## src/rtl/ov7670_stream_gen.sv

```systemverilog
// rtl/ov7670_stream_gen.sv - synthetic OV7670 VSYNC/HREF/D source with selectable test patterns
module ov7670_stream_gen #(
  parameter int IMG_W         = 640,
  parameter int IMG_H         = 480,
  parameter int H_BLANK       = 144,
  parameter int VSYNC_LINES   = 3,
  parameter int V_BACK_LINES  = 17,
  parameter int V_FRONT_LINES = 10
) (
  input  logic        clk,
  input  logic        rst,
  input  logic        enable,
  input  logic [1:0]  pattern,
  input  logic [11:0] solid_rgb,
  output logic        vsync,
  output logic        href,
  output logic [7:0]  d,
  output logic        busy,
  output logic        frame_done
);

  localparam int T_LINE  = 2 * IMG_W + H_BLANK;
  localparam int VS_CLKS = VSYNC_LINES * T_LINE;
  localparam int VB_CLKS = V_BACK_LINES * T_LINE;
  localparam int VF_CLKS = V_FRONT_LINES * T_LINE;
  localparam int M1      = (VS_CLKS > VB_CLKS) ? VS_CLKS : VB_CLKS;
  localparam int M2      = (M1 > VF_CLKS) ? M1 : VF_CLKS;
  localparam int CNT_MAX = (M2 > H_BLANK) ? M2 : H_BLANK;
  localparam int CW      = (CNT_MAX > 1) ? $clog2(CNT_MAX) : 1;
  localparam int XW      = $clog2(IMG_W);
  localparam int YW      = (IMG_H > 1) ? $clog2(IMG_H) : 1;
  localparam int BAR_W   = IMG_W / 8;
  localparam int BW      = (BAR_W > 1) ? $clog2(BAR_W) : 1;

  localparam logic [CW-1:0] VS_LAST = CW'(VS_CLKS - 1);
  localparam logic [CW-1:0] VB_LAST = CW'(VB_CLKS - 1);
  localparam logic [CW-1:0] VF_LAST = CW'(VF_CLKS - 1);
  localparam logic [CW-1:0] HB_LAST = CW'(H_BLANK - 1);
  localparam logic [XW-1:0] X_LAST  = XW'(IMG_W - 1);
  localparam logic [YW-1:0] Y_LAST  = YW'(IMG_H - 1);
  localparam logic [BW-1:0] BP_LAST = BW'(BAR_W - 1);

  typedef enum logic [2:0] {
    S_IDLE, S_VSYNC, S_VBACK, S_ACTIVE, S_HBLANK, S_VFRONT
  } state_t;

  state_t        state, state_n;
  logic [CW-1:0] cnt, cnt_n;
  logic [XW-1:0] x, x_n;
  logic          phase, phase_n;      // 0 = byte0 {0,R}, 1 = byte1 {G,B}
  logic [YW-1:0] y, y_n;
  logic [2:0]    bar_idx, bar_idx_n;
  logic [BW-1:0] bar_px, bar_px_n;
  logic [1:0]    pat_q;
  logic [11:0]   rgb_q;
  logic          start_frame, emit;
  logic          vsync_n, busy_n, frame_done_n;
  logic [7:0]    d_n;
  logic [11:0]   col;
  logic [5:0]    x6, y6;

  // Next-state and next-output logic; counters describe the byte that will be on d next cycle
  always_comb begin
    state_n     = state;
    cnt_n       = cnt;
    x_n         = x;
    phase_n     = phase;
    y_n         = y;
    bar_idx_n   = bar_idx;
    bar_px_n    = bar_px;
    vsync_n     = 1'b0;
    busy_n      = busy;
    start_frame = 1'b0;
    emit        = 1'b0;
    case (state)
      S_IDLE: begin
        busy_n = 1'b0;
        if (enable) start_frame = 1'b1;
      end
      S_VSYNC: begin
        if (cnt == VS_LAST) begin
          state_n = S_VBACK;
          cnt_n   = '0;
        end else begin
          cnt_n   = cnt + CW'(1);
          vsync_n = 1'b1;
        end
      end
      S_VBACK: begin
        if (cnt == VB_LAST) begin
          state_n   = S_ACTIVE;
          cnt_n     = '0;
          x_n       = '0;
          phase_n   = 1'b0;
          y_n       = '0;
          bar_idx_n = '0;
          bar_px_n  = '0;
          emit      = 1'b1;
        end else begin
          cnt_n = cnt + CW'(1);
        end
      end
      S_ACTIVE: begin
        if (x == X_LAST && phase) begin
          state_n = S_HBLANK;
          cnt_n   = '0;
        end else begin
          emit    = 1'b1;
          phase_n = ~phase;
          if (phase) begin
            x_n = x + XW'(1);
            if (bar_px == BP_LAST) begin
              bar_idx_n = bar_idx + 3'd1;
              bar_px_n  = '0;
            end else begin
              bar_px_n  = bar_px + BW'(1);
            end
          end
        end
      end
      S_HBLANK: begin
        if (cnt == HB_LAST) begin
          cnt_n = '0;
          if (y == Y_LAST) begin
            state_n = S_VFRONT;
          end else begin
            state_n   = S_ACTIVE;
            y_n       = y + YW'(1);
            x_n       = '0;
            phase_n   = 1'b0;
            bar_idx_n = '0;
            bar_px_n  = '0;
            emit      = 1'b1;
          end
        end else begin
          cnt_n = cnt + CW'(1);
        end
      end
      S_VFRONT: begin
        if (cnt == VF_LAST) begin
          cnt_n = '0;
          if (enable) begin
            start_frame = 1'b1;
          end else begin
            state_n = S_IDLE;
            busy_n  = 1'b0;
          end
        end else begin
          cnt_n = cnt + CW'(1);
        end
      end
      default: state_n = S_IDLE;
    endcase
    if (start_frame) begin
      state_n = S_VSYNC;
      cnt_n   = '0;
      y_n     = '0;
      vsync_n = 1'b1;
      busy_n  = 1'b1;
    end
    frame_done_n = (state_n == S_VFRONT) && (cnt_n == VF_LAST);
  end

  // Pattern colour of the next pixel and the byte of it that goes out next
  always_comb begin
    x6 = 6'(x_n);
    y6 = 6'(y_n);
    col = 12'h000;
    case (pat_q)
      2'd0: begin
        case (bar_idx_n)
          3'd0:    col = 12'hFFF;
          3'd1:    col = 12'hFF0;
          3'd2:    col = 12'h0FF;
          3'd3:    col = 12'h0F0;
          3'd4:    col = 12'hF0F;
          3'd5:    col = 12'hF00;
          3'd6:    col = 12'h00F;
          default: col = 12'h000;
        endcase
      end
      2'd1:    col = {x6[3:0], x6[3:0], x6[3:0]};
      2'd2:    col = (|((x6 ^ y6) & 6'h20)) ? 12'hFFF : 12'h000;
      default: col = rgb_q;
    endcase
    d_n = 8'h00;
    if (emit) d_n = phase_n ? col[7:0] : {4'h0, col[11:8]};
  end

  // State, counters, latched pattern and registered outputs
  always_ff @(posedge clk or posedge rst) begin
    if (rst) begin
      state      <= S_IDLE;
      cnt        <= '0;
      x          <= '0;
      phase      <= 1'b0;
      y          <= '0;
      bar_idx    <= '0;
      bar_px     <= '0;
      pat_q      <= '0;
      rgb_q      <= '0;
      vsync      <= 1'b0;
      href       <= 1'b0;
      d          <= 8'h00;
      busy       <= 1'b0;
      frame_done <= 1'b0;
    end else begin
      state      <= state_n;
      cnt        <= cnt_n;
      x          <= x_n;
      phase      <= phase_n;
      y          <= y_n;
      bar_idx    <= bar_idx_n;
      bar_px     <= bar_px_n;
      vsync      <= vsync_n;
      href       <= emit;
      d          <= d_n;
      busy       <= busy_n;
      frame_done <= frame_done_n;
      if (start_frame) begin
        pat_q <= pattern;
        rgb_q <= solid_rgb;
      end
    end
  end

endmodule
```

## config.mk

```make
export PLATFORM = ihp-sg13g2
export DESIGN_NAME = ov7670_stream_gen
export DESIGN_NICKNAME = d
export VERILOG_FILES = /design/src/rtl/ov7670_stream_gen.sv
export SDC_FILE = /design/constraint.sdc
export NUM_CORES = 1
export LEC_CHECK = 0
export ABC_AREA = 1
export BUFFER_PORTS_ARGS = -buffer_cell sg13g2_buf_4
export CAP_MARGIN = 25
export CORE_MARGIN = 24
export CORE_UTILIZATION = 30
export CTS_CLUSTER_SIZE = 7
export DETAILED_ROUTE_END_ITERATION = 10
export PLACE_DENSITY = 0.47
export SETUP_SLACK_MARGIN = 0.3
export SLEW_MARGIN = 20
export SYNTH_ARGS = -nofsm -noshare
export SYNTH_HDL_FRONTEND = slang
export SYNTH_SLANG_ARGS = --single-unit
```

## constraint.sdc

```tcl
create_clock -name clk -period 2.7 [get_ports clk]
set_clock_uncertainty 0.2 [all_clocks]
set_input_delay 0.54 -clock clk [delete_from_list [all_inputs] [get_ports clk]]
set_output_delay 0.54 -clock clk [all_outputs]
set_load 0.1 [all_outputs]
```

==> results of run 1 <==
[critical path, delay by kind of cell, from the launching register on]
kind / cells / cell delay, ps
and+or+nand+nor: 13 / 1370
AOI/OAI and AO/OA: 1 / 70
buffers and inverters: 2 / 130
DFF: 1 / 220
[area by class of cell]
| type | count | area share |
|---|---|---|
| flip-flops and latches | 74 | 0.3981 |
| repair buffers | 50 | 0.06236 |
| inverters | 70 | 0.04523 |
| clock inverters | 6 | 0.003586 |
| multi-input cells | 416 | 0.4084 |
| clock buffers | 17 | 0.08229 |
[power breakdown]
| part | switching [mW] | internal, mW |
|---|---|---|
| combinational | 0.0177 | 0.0137 |
| sequential | 0 | 1.44 |
| clock | 0.376 | 0.892 |
| total | 0.393 | 2.35 |
[sequential cells by signal, indices dropped and copies added, names as in the netlist]
name / count
bar_idx: 3
bar_px: 7
busy: 1
cnt: 15
d: 8
frame_done: 1
href: 1
pat_q: 2
phase: 1
rgb_q: 12
state: 3
vsync: 1
x: 10
y: 9
[cells in the final DEF (no fill, tap or decap), types with 8 or more instances in the layout]
master	synthesis	layout
nand2_1	104	104
nor2_1	83	83
dfrbpq_1	74	74
inv_1	63	69
a21oi_1	48	48
nor3_1	28	28
buf_4	2	28
o21ai_1	26	26
nand3_1	22	22
nand2_2	22	22
buf_1	3	21
buf_16	0	16
nor2_2	15	15
nor2b_1	14	14
nand2b_1	9	9
mux2_1	8	8
[cells in the mapped netlist (6+ instances only)]
master and n:
nand2_1 104, nor2_1 83, dfrbpq_1 74, inv_1 63, a21oi_1 48, nor3_1 28, o21ai_1 26, nand2_2 22
nand3_1 22, nor2_2 15, nor2b_1 14, nand2b_1 9, mux2_1 8, nand4_1 6
[path summary, 6_finish.rpt]
check / slack, ps / cells after the start / to / start
min reg2reg: 90 / 2 / rgb_q[0]$_DFFE_PP0P_ / rgb_q[0]$_DFFE_PP0P_
max in group asynchronous: 1280 / 5 / y[6]$_DFFE_PP0P_ / rst
min in group asynchronous: 500 / 3 / bar_idx[0]$_DFF_PP0_ / rst
min: 90 / 2 / rgb_q[0]$_DFFE_PP0P_ / rgb_q[0]$_DFFE_PP0P_
max: 550 / 16 / d[2]$_DFF_PP0_ / cnt[0]$_DFF_PP0_
max reg2reg: 550 / 16 / d[2]$_DFF_PP0_ / cnt[0]$_DFF_PP0_
[cells by family (layout without fill, tap and decap cells)]
logic type / Yosys count / after routing / share of synthesized area
AND/OR/NAND/NOR: 321 / 321 / 0.3439
buffers and inverters: 82 / 143 / 0.07368
AO/OA/AOI/OAI: 81 / 81 / 0.09587
flip-flops: 74 / 74 / 0.4572
multiplexers: 8 / 8 / 0.01831
XOR/XNOR: 6 / 6 / 0.01098
[layer usage]
layer / part of all wire / global-route usage / wire (um)
Metal2: 0.49 / 0.1054 / 7205
Metal3: 0.49 / 0.08254 / 7271
Metal4: 0.016 / 0 / 230
Metal5: 0.0028 / 0 / 42
==> qor.txt, run 1 <==
======================================================================================
Library cell contributing the largest single delay on the critical path .      nand4_1
Post-route ant nets .....................................................            0
Clock tree buffer depth .................................................            2
Placed cell areas ....................................................... 0.008324 mm2
Mapped Nets .............................................................          589
Violations in the final reports ......................................... max-fanout violations
Yosys top cell area share ...............................................       0.4572
Cells along the critical path ........................................... nand4_1 -> nor2_2 -> nand2_2 -> inv_2 -> nand2_2 -> nor2_2 -> nor2_2 -> nor2_2 -> inv_4 -> nor2_2 -> nand2_2 -> nand2_2 -> a21oi_1 -> nor2_1 -> nor2_1 -> nor2_1
Final setup viols .......................................................            0
Post-route standard cell area excluding fillers ......................... 0.009106 mm2
Pin count of the biggest net entering global routing ....................           17
Multi-input combinational cell area ..................................... 0.003720 mm2
Row cnt .................................................................           42
Detailed-placement wirelength estimate ..................................     11670 um
Area enclosed by the die boundary .......................................  0.04434 mm2
Count of instances resized after the clock tree is built ................            0
Via-per-instance ratio ..................................................        5.847
Number of port buffers ..................................................           28
Pins over their fanout limit ............................................            1
Placed cells ............................................................          610
Final Slew Violations ...................................................            0
Crit-path max FO ........................................................            8
Total power .............................................................     2.743 mW
GRT Resource Usage Total ................................................      0.04645
DRC .....................................................................            0
Setup slack of the critical path after layout ...........................     551.2 ps
Drt total wl ............................................................     14750 um
Final worst path period need ............................................      2149 ps
H-tree level count ......................................................            4
Worst setup SP type .....................................................         flop
Yosys warning total .....................................................            1
Post-place setup slack ..................................................     569.6 ps
Most frequent cell on the critical path .................................       nor2_2
Largest cells by area after synthesis ................................... dfrbpq_1, nand2_1, nor2_1
Count of fill cells added during filler insertion .......................         1691
Worst-Margin Slew .......................................................     371.7 ps
Worst-case headroom to the max-slew limit ...............................       0.8518
CTS hold repair buffers .................................................            0
Number of sinks handled by clock tree synthesis .........................           74
Number of hold violations in the final report ...........................            0
Category of the worst setup path capture point ..........................         flop
Power Dens Cells ........................................................ 301.2 mW/mm2
Count of max-cap constraint violations ..................................            0
Weighted congestion at the end of routability-driven global placement ...       0.4819
Peak Freq ...............................................................    465.4 MHz
Register area share after synthesis .....................................       0.4572
Sum of overflow across all layers after global routing ..................            0
Clock tree root buffer cell .............................................        buf_8
Die extent in y .........................................................     210.6 um
Post-DR wirelength/cell .................................................     23.30 um
Via total after detailed routing ........................................         3701
Run status .............................................................. finished, violations left
VDD IR max ..............................................................      6820 uV
Vias in the first global route ..........................................         3914
Critical path type ......................................................      reg2reg
RSZ-0062 raised after global routing ....................................        false
LEAKAGE .................................................................      1084 nW
Final instance count without filler cells ...............................          633
Library cells used by synthesis .........................................           34
Fraction of layout instances using a drive strength above 1 .............       0.1532
Hold WC Path Type .......................................................      reg2reg
Number of antenna violations at the first check in global routing .......            0
Fin Setup TNS ...........................................................         0 ps
Ant. Diodes .............................................................            0
Initial drt markers .....................................................          153
Worst hold slack ........................................................     91.65 ps
Die width ...............................................................     210.6 um
Clock tree from TritonCTS ...............................................        built
Critical Path RT ........................................................      2660 ps
Final core utilization ..................................................       0.3536
Clock buffer count from CTS .............................................           17
Global-route wire length before repair ..................................     23950 um
Insertion delay to the later sink of the worst-skew pair ................       300 ps
Number of well taps .....................................................            0
Number of nets in the finished design ...................................          646
Post-CTS Setup Bufs .....................................................            0
Largest area contributor in the synthesized netlist .....................     dfrbpq_1
Post-synthesis area per instance ........................................    13.86 um2
Synthesized instance count ..............................................          572
Placeable core region ...................................................  0.02576 mm2
Initial standard-cell utilization of the core ...........................       0.3078
Router iterations before antenna repair .................................            4
Area used by sequential logic in the layout ............................. 0.003625 mm2
Fin crit share ..........................................................       0.7958
Clock slew at reported path FFs .........................................        30 ps
Signed area change from the synthesized netlist to the final layout .....       14.85%
Register bit count reported by yosys ....................................           74
Prevailing post-synth register cell .....................................     dfrbpq_1
Largest stage delay on the critical path ................................       230 ps
Arrival time at the worst endpoint ......................................      2110 ps
Number of top-level pins ................................................           29
Post-synthesis cell area ................................................ 0.007929 mm2
======================================================================================
Power figures use the tool's default switching activity.
==> run 2: changes to the inputs <==
ABC_AREA = 0   (was 1)
clock period = 2.2 ns   (was 2.7 ns; I/O delays follow)
==> run 2 against run 1 <==
Compared with the run above:
- the run still ends with max-fanout violations unresolved
- combinational power grew to 30 times the previous value
- setup slack lost 280 ps
- total power grew 73%
- global-route usage grew 0.39 points
- critical endpoint is now x[9]$_DFFE_PP0P_
==> qor.txt, run 2 <==
====================================================================================
Number of hold violations in the final report .........................            0
Clock slew at reported path FFs .......................................        30 ps
Fin crit share ........................................................       0.8757
Prevailing post-synth register cell ...................................     dfrbpq_1
Critical Path RT ......................................................      2170 ps
Number of top-level pins ..............................................           29
Number of sinks handled by clock tree synthesis .......................           74
CTS hold repair buffers ...............................................            0
VDD IR max ............................................................      4246 uV
Clock buffer count from CTS ...........................................           17
Row cnt ...............................................................           41
Weighted congestion at the end of routability-driven global placement .       0.4708
Total power ...........................................................     4.755 mW
Run status ............................................................ finished, violations left
Peak Freq .............................................................    519.1 MHz
Signed area change from the synthesized netlist to the final layout ...       22.96%
H-tree level count ....................................................            4
Insertion delay to the later sink of the worst-skew pair ..............       290 ps
Yosys top cell area share .............................................       0.4667
Clock tree root buffer cell ...........................................        buf_8
Vias in the first global route ........................................         3915
Die width .............................................................     208.9 um
Register area share after synthesis ...................................       0.4667
Number of nets in the finished design .................................          613
Reg with most FFs .....................................................          cnt
Mapped Nets ...........................................................          507
Leading registers by flop count ....................................... cnt x15, rgb_q x12, x x10
Fraction of layout instances using a drive strength above 1 ...........       0.1683
Power Dens Cells ...................................................... 497.8 mW/mm2
Worst hold slack ......................................................     105.0 ps
RSZ-0062 raised after global routing ..................................         true
Worst reg-to-reg setup slack ..........................................       270 ps
Setup slack of the critical path after layout .........................     273.4 ps
Global-route wire length before repair ................................     25610 um
Sum of overflow across all layers after global routing ................            0
Category of the worst setup path capture point ........................         flop
Final worst path period need ..........................................      1927 ps
Area enclosed by the die boundary .....................................  0.04364 mm2
Worst-case headroom to the max-slew limit .............................       0.8974
Post-synthesis cell area .............................................. 0.007767 mm2
Worst-Margin Slew .....................................................     257.3 ps
Flip-flop count of the largest register after layout ..................           15
Final core utilization ................................................       0.3833
Crit-path max FO ......................................................            6
Ant. Diodes ...........................................................            0
Hold WC Path Type .....................................................      reg2reg
Initial drt markers ...................................................          180
Router iterations before antenna repair ...............................            4
GRT Resource Usage Total ..............................................      0.05031
Post-synthesis area per instance ......................................    15.85 um2
Most frequent cell after synthesis ....................................     dfrbpq_1
Number of port buffers ................................................           28
Die extent in y .......................................................     208.9 um
Critical path type ....................................................      reg2reg
DRC ...................................................................            0
LEAKAGE ...............................................................      1016 nW
Register bit count reported by yosys ..................................           74
Via total after detailed routing ......................................         3778
Commonest non-fill, non-tap cells in the layout ....................... dfrbpq_1, buf_1, nor2_1, a21oi_1, o21ai_1
Synthesized instance count ............................................          490
Pin count of the biggest net entering global routing ..................           17
Post-DR wirelength/cell ...............................................     27.55 um
Clock tree buffer depth ...............................................            2
Clock tree from TritonCTS .............................................        built
Number of antenna violations at the first check in global routing .....            0
Pins over their fanout limit ..........................................            1
Yosys warning total ...................................................            1
Library cells used by synthesis .......................................           36
Placeable core region .................................................  0.02492 mm2
Largest area contributor in the synthesized netlist ...................     dfrbpq_1
Detailed-placement wirelength estimate ................................     12860 um
Via-per-instance ratio ................................................        6.297
Number of well taps ...................................................            0
Most common library cell in the layout ignoring fill and taps .........     dfrbpq_1
Largest cells by area after synthesis ................................. dfrbpq_1, a21oi_1, mux2_1
Initial standard-cell utilization of the core .........................       0.3117
Worst setup SP type ...................................................         flop
Post-route ant nets ...................................................            0
Most numerous cell types in the synthesized netlist ................... dfrbpq_1, a21oi_1, nor2_1, nand2_1, o21ai_1
Final setup viols .....................................................            0
Post-place setup slack ................................................    -129.6 ps
Violations in the final reports ....................................... max-fanout violations
Arrival time at the worst endpoint ....................................      1900 ps
Drt total wl ..........................................................     16530 um
Count of max-cap constraint violations ................................            0
Final Slew Violations .................................................            0
====================================================================================
==> run 2: repair_timing <==
item / in CTS / in global routing
setup buffers: 16 / 8
resized for setup: 24 / 24
setup endpoints to repair: 45 / 37
pin swaps: 11 / 13
==> run 2: layer usage <==
metal / up-vias / part of all wire / global-route usage / wire (um)
Metal5: - / 0 / 0 / 0
Metal4: 0 / 0.022 / 0.0005899 / 360
Metal3: 82 / 0.45 / 0.08390 / 7448
Metal2: 1701 / 0.53 / 0.1204 / 8722
Metal1: 1995 / - / - / -
==> run 2: cells by family (layout without fill, tap and decap cells) <==
family          count (synthesis)  count (layout)  share of synthesized area
compound gates                110             110                     0.1380
xor+xnor                       15              15                    0.02803
buf+inv                        53             163                    0.05536
flops                          74              74                     0.4667
mux                            23              23                    0.05630
simple gates                  215             215                     0.2556
==> run 2: final timing paths <==
path	from	to	depth (start not counted)
min in group asynchronous	rst	rgb_q[11]$_DFFE_PP0P_	2
worst max register to register	cnt[3]$_DFF_PP0_	x[9]$_DFFE_PP0P_	13
worst max-delay path	cnt[3]$_DFF_PP0_	x[9]$_DFFE_PP0P_	13
worst min register to register	bar_px[3]$_DFFE_PP0P_	bar_px[3]$_DFFE_PP0P_	1
max in group asynchronous	rst	y[4]$_DFF_PP0_	4
worst min-delay path	bar_px[3]$_DFFE_PP0P_	bar_px[3]$_DFFE_PP0P_	1
==> run 2: critical path, cell delays in order (launching register included) <==
cell	delay (ps)
dfrbpq_2	190
nand4_1	180
nor4_2	180
buf_1	110
nand4_1	80
buf_2	120
buf_8	80
a21oi_2	80
nand2_2	80
inv_4	50
and2_2	130
nand4_1	130
xor2_1	130
nor2_1	50
==> run 2: final cells by class <==
cell class / instances / area (um2)
clock buffers: 17 / 749.3
fillers: 1567 / 15370
repair buffers: 119 / 1161
flip-flops and latches: 74 / 3627
multi-input cells: 363 / 3859
inverters: 21 / 121.6
clock inverters: 6 / 32.66
==> run 2: stage by stage <==
stage               area [um2]  setup TNS (ps)  instances
floorplan                 7769               0        490
global route              9551               0        600
detailed placement        8357          -155.3        553
CTS                       9391               0        592
finish                    9551               0        600
global placement          8357          -161.3        553
==> run 2: power by group <==
part           total, mW  switching [mW]  internal [mW]
clock network       1.55           0.458           1.09
logic              0.949           0.510          0.439
registers           2.25           0.116           2.14
total               4.75            1.08           3.67
==> run 3: changes to the inputs <==
CELL_PAD_IN_SITES_DETAIL_PLACEMENT = 1   (was not set)
CELL_PAD_IN_SITES_GLOBAL_PLACEMENT = 1   (was not set)
PLACE_DENSITY = 0.55   (was 0.47)
==> run 3 against run 2 <==
Compared with the run above:
- the run still ends with max-fanout violations unresolved
- fmax decreased by 4.1%
- clock power about the same
- register-to-register slack got worse by 80 ps
- combinational power increased by 7%
- core utilization increased by 0.96 points
- worst hold slack got worse by 3.5 ps
- via count increased by 4.9%
- sequential share of layout area decreased by 0.89 points
- critical path depth increased by 1
- sequential cell count unchanged
==> qor.txt, run 3 (synthesis results as in run 2) <==
====================================================================================
Pins over their fanout limit ..........................................            1
Critical Path RT ......................................................      2180 ps
Die width .............................................................     208.9 um
DRC ...................................................................            0
VDD IR max ............................................................      8932 uV
Ant. Diodes ...........................................................            0
Signed area change from the synthesized netlist to the final layout ...       26.05%
Reg with most FFs .....................................................          cnt
Arrival time at the worst endpoint ....................................      1990 ps
Clock tree root buffer cell ...........................................        buf_8
Number of top-level pins ..............................................           29
Hold WC Path Type .....................................................      reg2reg
Post-route ant nets ...................................................            0
Power Dens Cells ...................................................... 494.7 mW/mm2
Count of fill cells added during filler insertion .....................         1765
Initial drt markers ...................................................          193
Pin count of the biggest net entering global routing ..................           17
GRT Resource Usage Total ..............................................      0.05643
Cells on worst reg2reg path ...........................................           14
Total power ...........................................................     4.844 mW
H-tree level count ....................................................            4
Post-place setup slack ................................................    -3.429 ps
CTS hold repair buffers ...............................................            0
Final instance count without filler cells .............................          624
Violations in the final reports ....................................... max-fanout violations
Final core utilization ................................................       0.3929
Top layer used by detailed routing ....................................       Metal4
Fin crit share ........................................................       0.9136
Number of well taps ...................................................            0
Worst-case headroom to the max-slew limit .............................       0.8880
Count of max-cap constraint violations ................................            0
Clock tree from TritonCTS .............................................        built
Via total after detailed routing ......................................         3962
Number of port buffers ................................................           28
Number of hold violations in the final report .........................            0
Die extent in y .......................................................     208.9 um
Via-per-instance ratio ................................................        6.349
Weighted congestion at the end of routability-driven global placement .       0.4695
Initial standard-cell utilization of the core .........................       0.3117
Vias in the first global route ........................................         4188
Number of sinks handled by clock tree synthesis .......................           74
RSZ-0062 raised after global routing ..................................         true
Area enclosed by the die boundary .....................................  0.04364 mm2
Clock buffer count from CTS ...........................................           17
Number of nets in the finished design .................................          637
Worst-Margin Slew .....................................................     280.9 ps
Row cnt ...............................................................           41
Metal3 wire len .......................................................      8027 um
Category of the worst setup path capture point ........................         flop
Post-DR wirelength/cell ...............................................     29.70 um
Placed cells ..........................................................          558
Final worst path period need ..........................................      2010 ps
Area used by sequential logic in the layout ........................... 0.003631 mm2
Flip-flop count of the largest register after layout ..................           15
Final Slew Violations .................................................            0
Final setup viols .....................................................            0
Metal2 WL .............................................................     10080 um
Crit-path max FO ......................................................            4
Hold path cells .......................................................            2
Run status ............................................................ finished, violations left
Insertion delay to the later sink of the worst-skew pair ..............       300 ps
Detailed-placement wirelength estimate ................................     14150 um
Placeable core region .................................................  0.02492 mm2
Multi-input combinational cell area ................................... 0.003872 mm2
Global-route wire length before repair ................................     28580 um
Setup slack of the critical path after layout .........................     190.2 ps
Commonest non-fill, non-tap cells in the layout ....................... buf_1, dfrbpq_1, nor2_1, a21oi_1, o21ai_1
Worst setup SP type ...................................................         flop
Most common library cell in the layout ignoring fill and taps .........        buf_1
Number of antenna violations at the first check in global routing .....            0
Clock tree buffer depth ...............................................            2
Leading registers by flop count ....................................... cnt x15, rgb_q x12, x x10
LEAKAGE ...............................................................     945.4 nW
Fraction of layout instances using a drive strength above 1 ...........       0.1907
Detailed-routed wire length on Metal4 .................................       427 um
Peak Freq .............................................................    497.6 MHz
Critical path type ....................................................      reg2reg
Drt total wl ..........................................................     18540 um
Sum of overflow across all layers after global routing ................            0
Router iterations before antenna repair ...............................            4
Clock slew at reported path FFs .......................................        30 ps
====================================================================================
-- run 3: cell types whose count changed in the layout (fill, tap and decap cells not counted), sizes merged --
cell  delta
buf     +24
-- run 3: final timing paths --
kind,from,to,slack (ps)
worst max-delay path,cnt[9]$_DFF_PP0_,y[5]$_DFF_PP0_,190
worst min-delay path,y[4]$_DFF_PP0_,y[4]$_DFF_PP0_,100
worst max register to register,cnt[9]$_DFF_PP0_,y[5]$_DFF_PP0_,190
worst min register to register,y[4]$_DFF_PP0_,y[4]$_DFF_PP0_,100
max in group asynchronous,rst,cnt[4]$_DFF_PP0_,1080
min in group asynchronous,rst,pat_q[1]$_DFFE_PP0P_,230
-- run 3: worst max-delay path, cell delays in order, from the launching register on --
cell and delay [ps]:
dfrbpq_2 190, or4_1 230, nor3_2 120, buf_2 120
and4_1 180, nand3b_1 140, a21oi_2 130, buf_1 100
buf_1 70, buf_1 60, buf_1 60, buf_1 70
buf_1 70, buf_1 80, buf_1 70
-- run 3: final cells by class --
class / count / share of cell area
multi-input combinational: 363 / 0.3955
sequential: 74 / 0.3708
timing repair buffer: 143 / 0.1414
clock buffer: 17 / 0.07654
inverter: 21 / 0.01242
clock inverter: 6 / 0.003336
-- run 3: power breakdown --
group,internal [mW],total (mW),switching (mW)
clock network,1.10,1.57,0.472
logic,0.474,1.02,0.545
registers,2.14,2.26,0.120
total,3.71,4.84,1.14
-- run 3: repair_timing --
action                                 CTS  global route
gates resized for setup                 28            36
setup endpoints to repair               44            39
pin swaps                               11            20
endpoints found under the hold margin    0             0
setup buffers                           25            18
-- run 3: routing by layer --
metal,vias up,GRT usage
Metal3,64,0.09040
Metal2,1856,0.1372
Metal1,2042,-
Metal4,0,0.003343
Metal5,-,0
-- run 3: per-stage QoR --
stage	hold slack (ps)	TNS, ps	cell area [um2]
2_1_floorplan	71.15	0	7769
3_3_place_gp	84.61	-170.3	8397
3_5_place_dp	96.10	-6.763	8397
4_1_cts	97.89	0	9486
5_1_grt	110.8	0	9791
6_report	101.4	0	9791
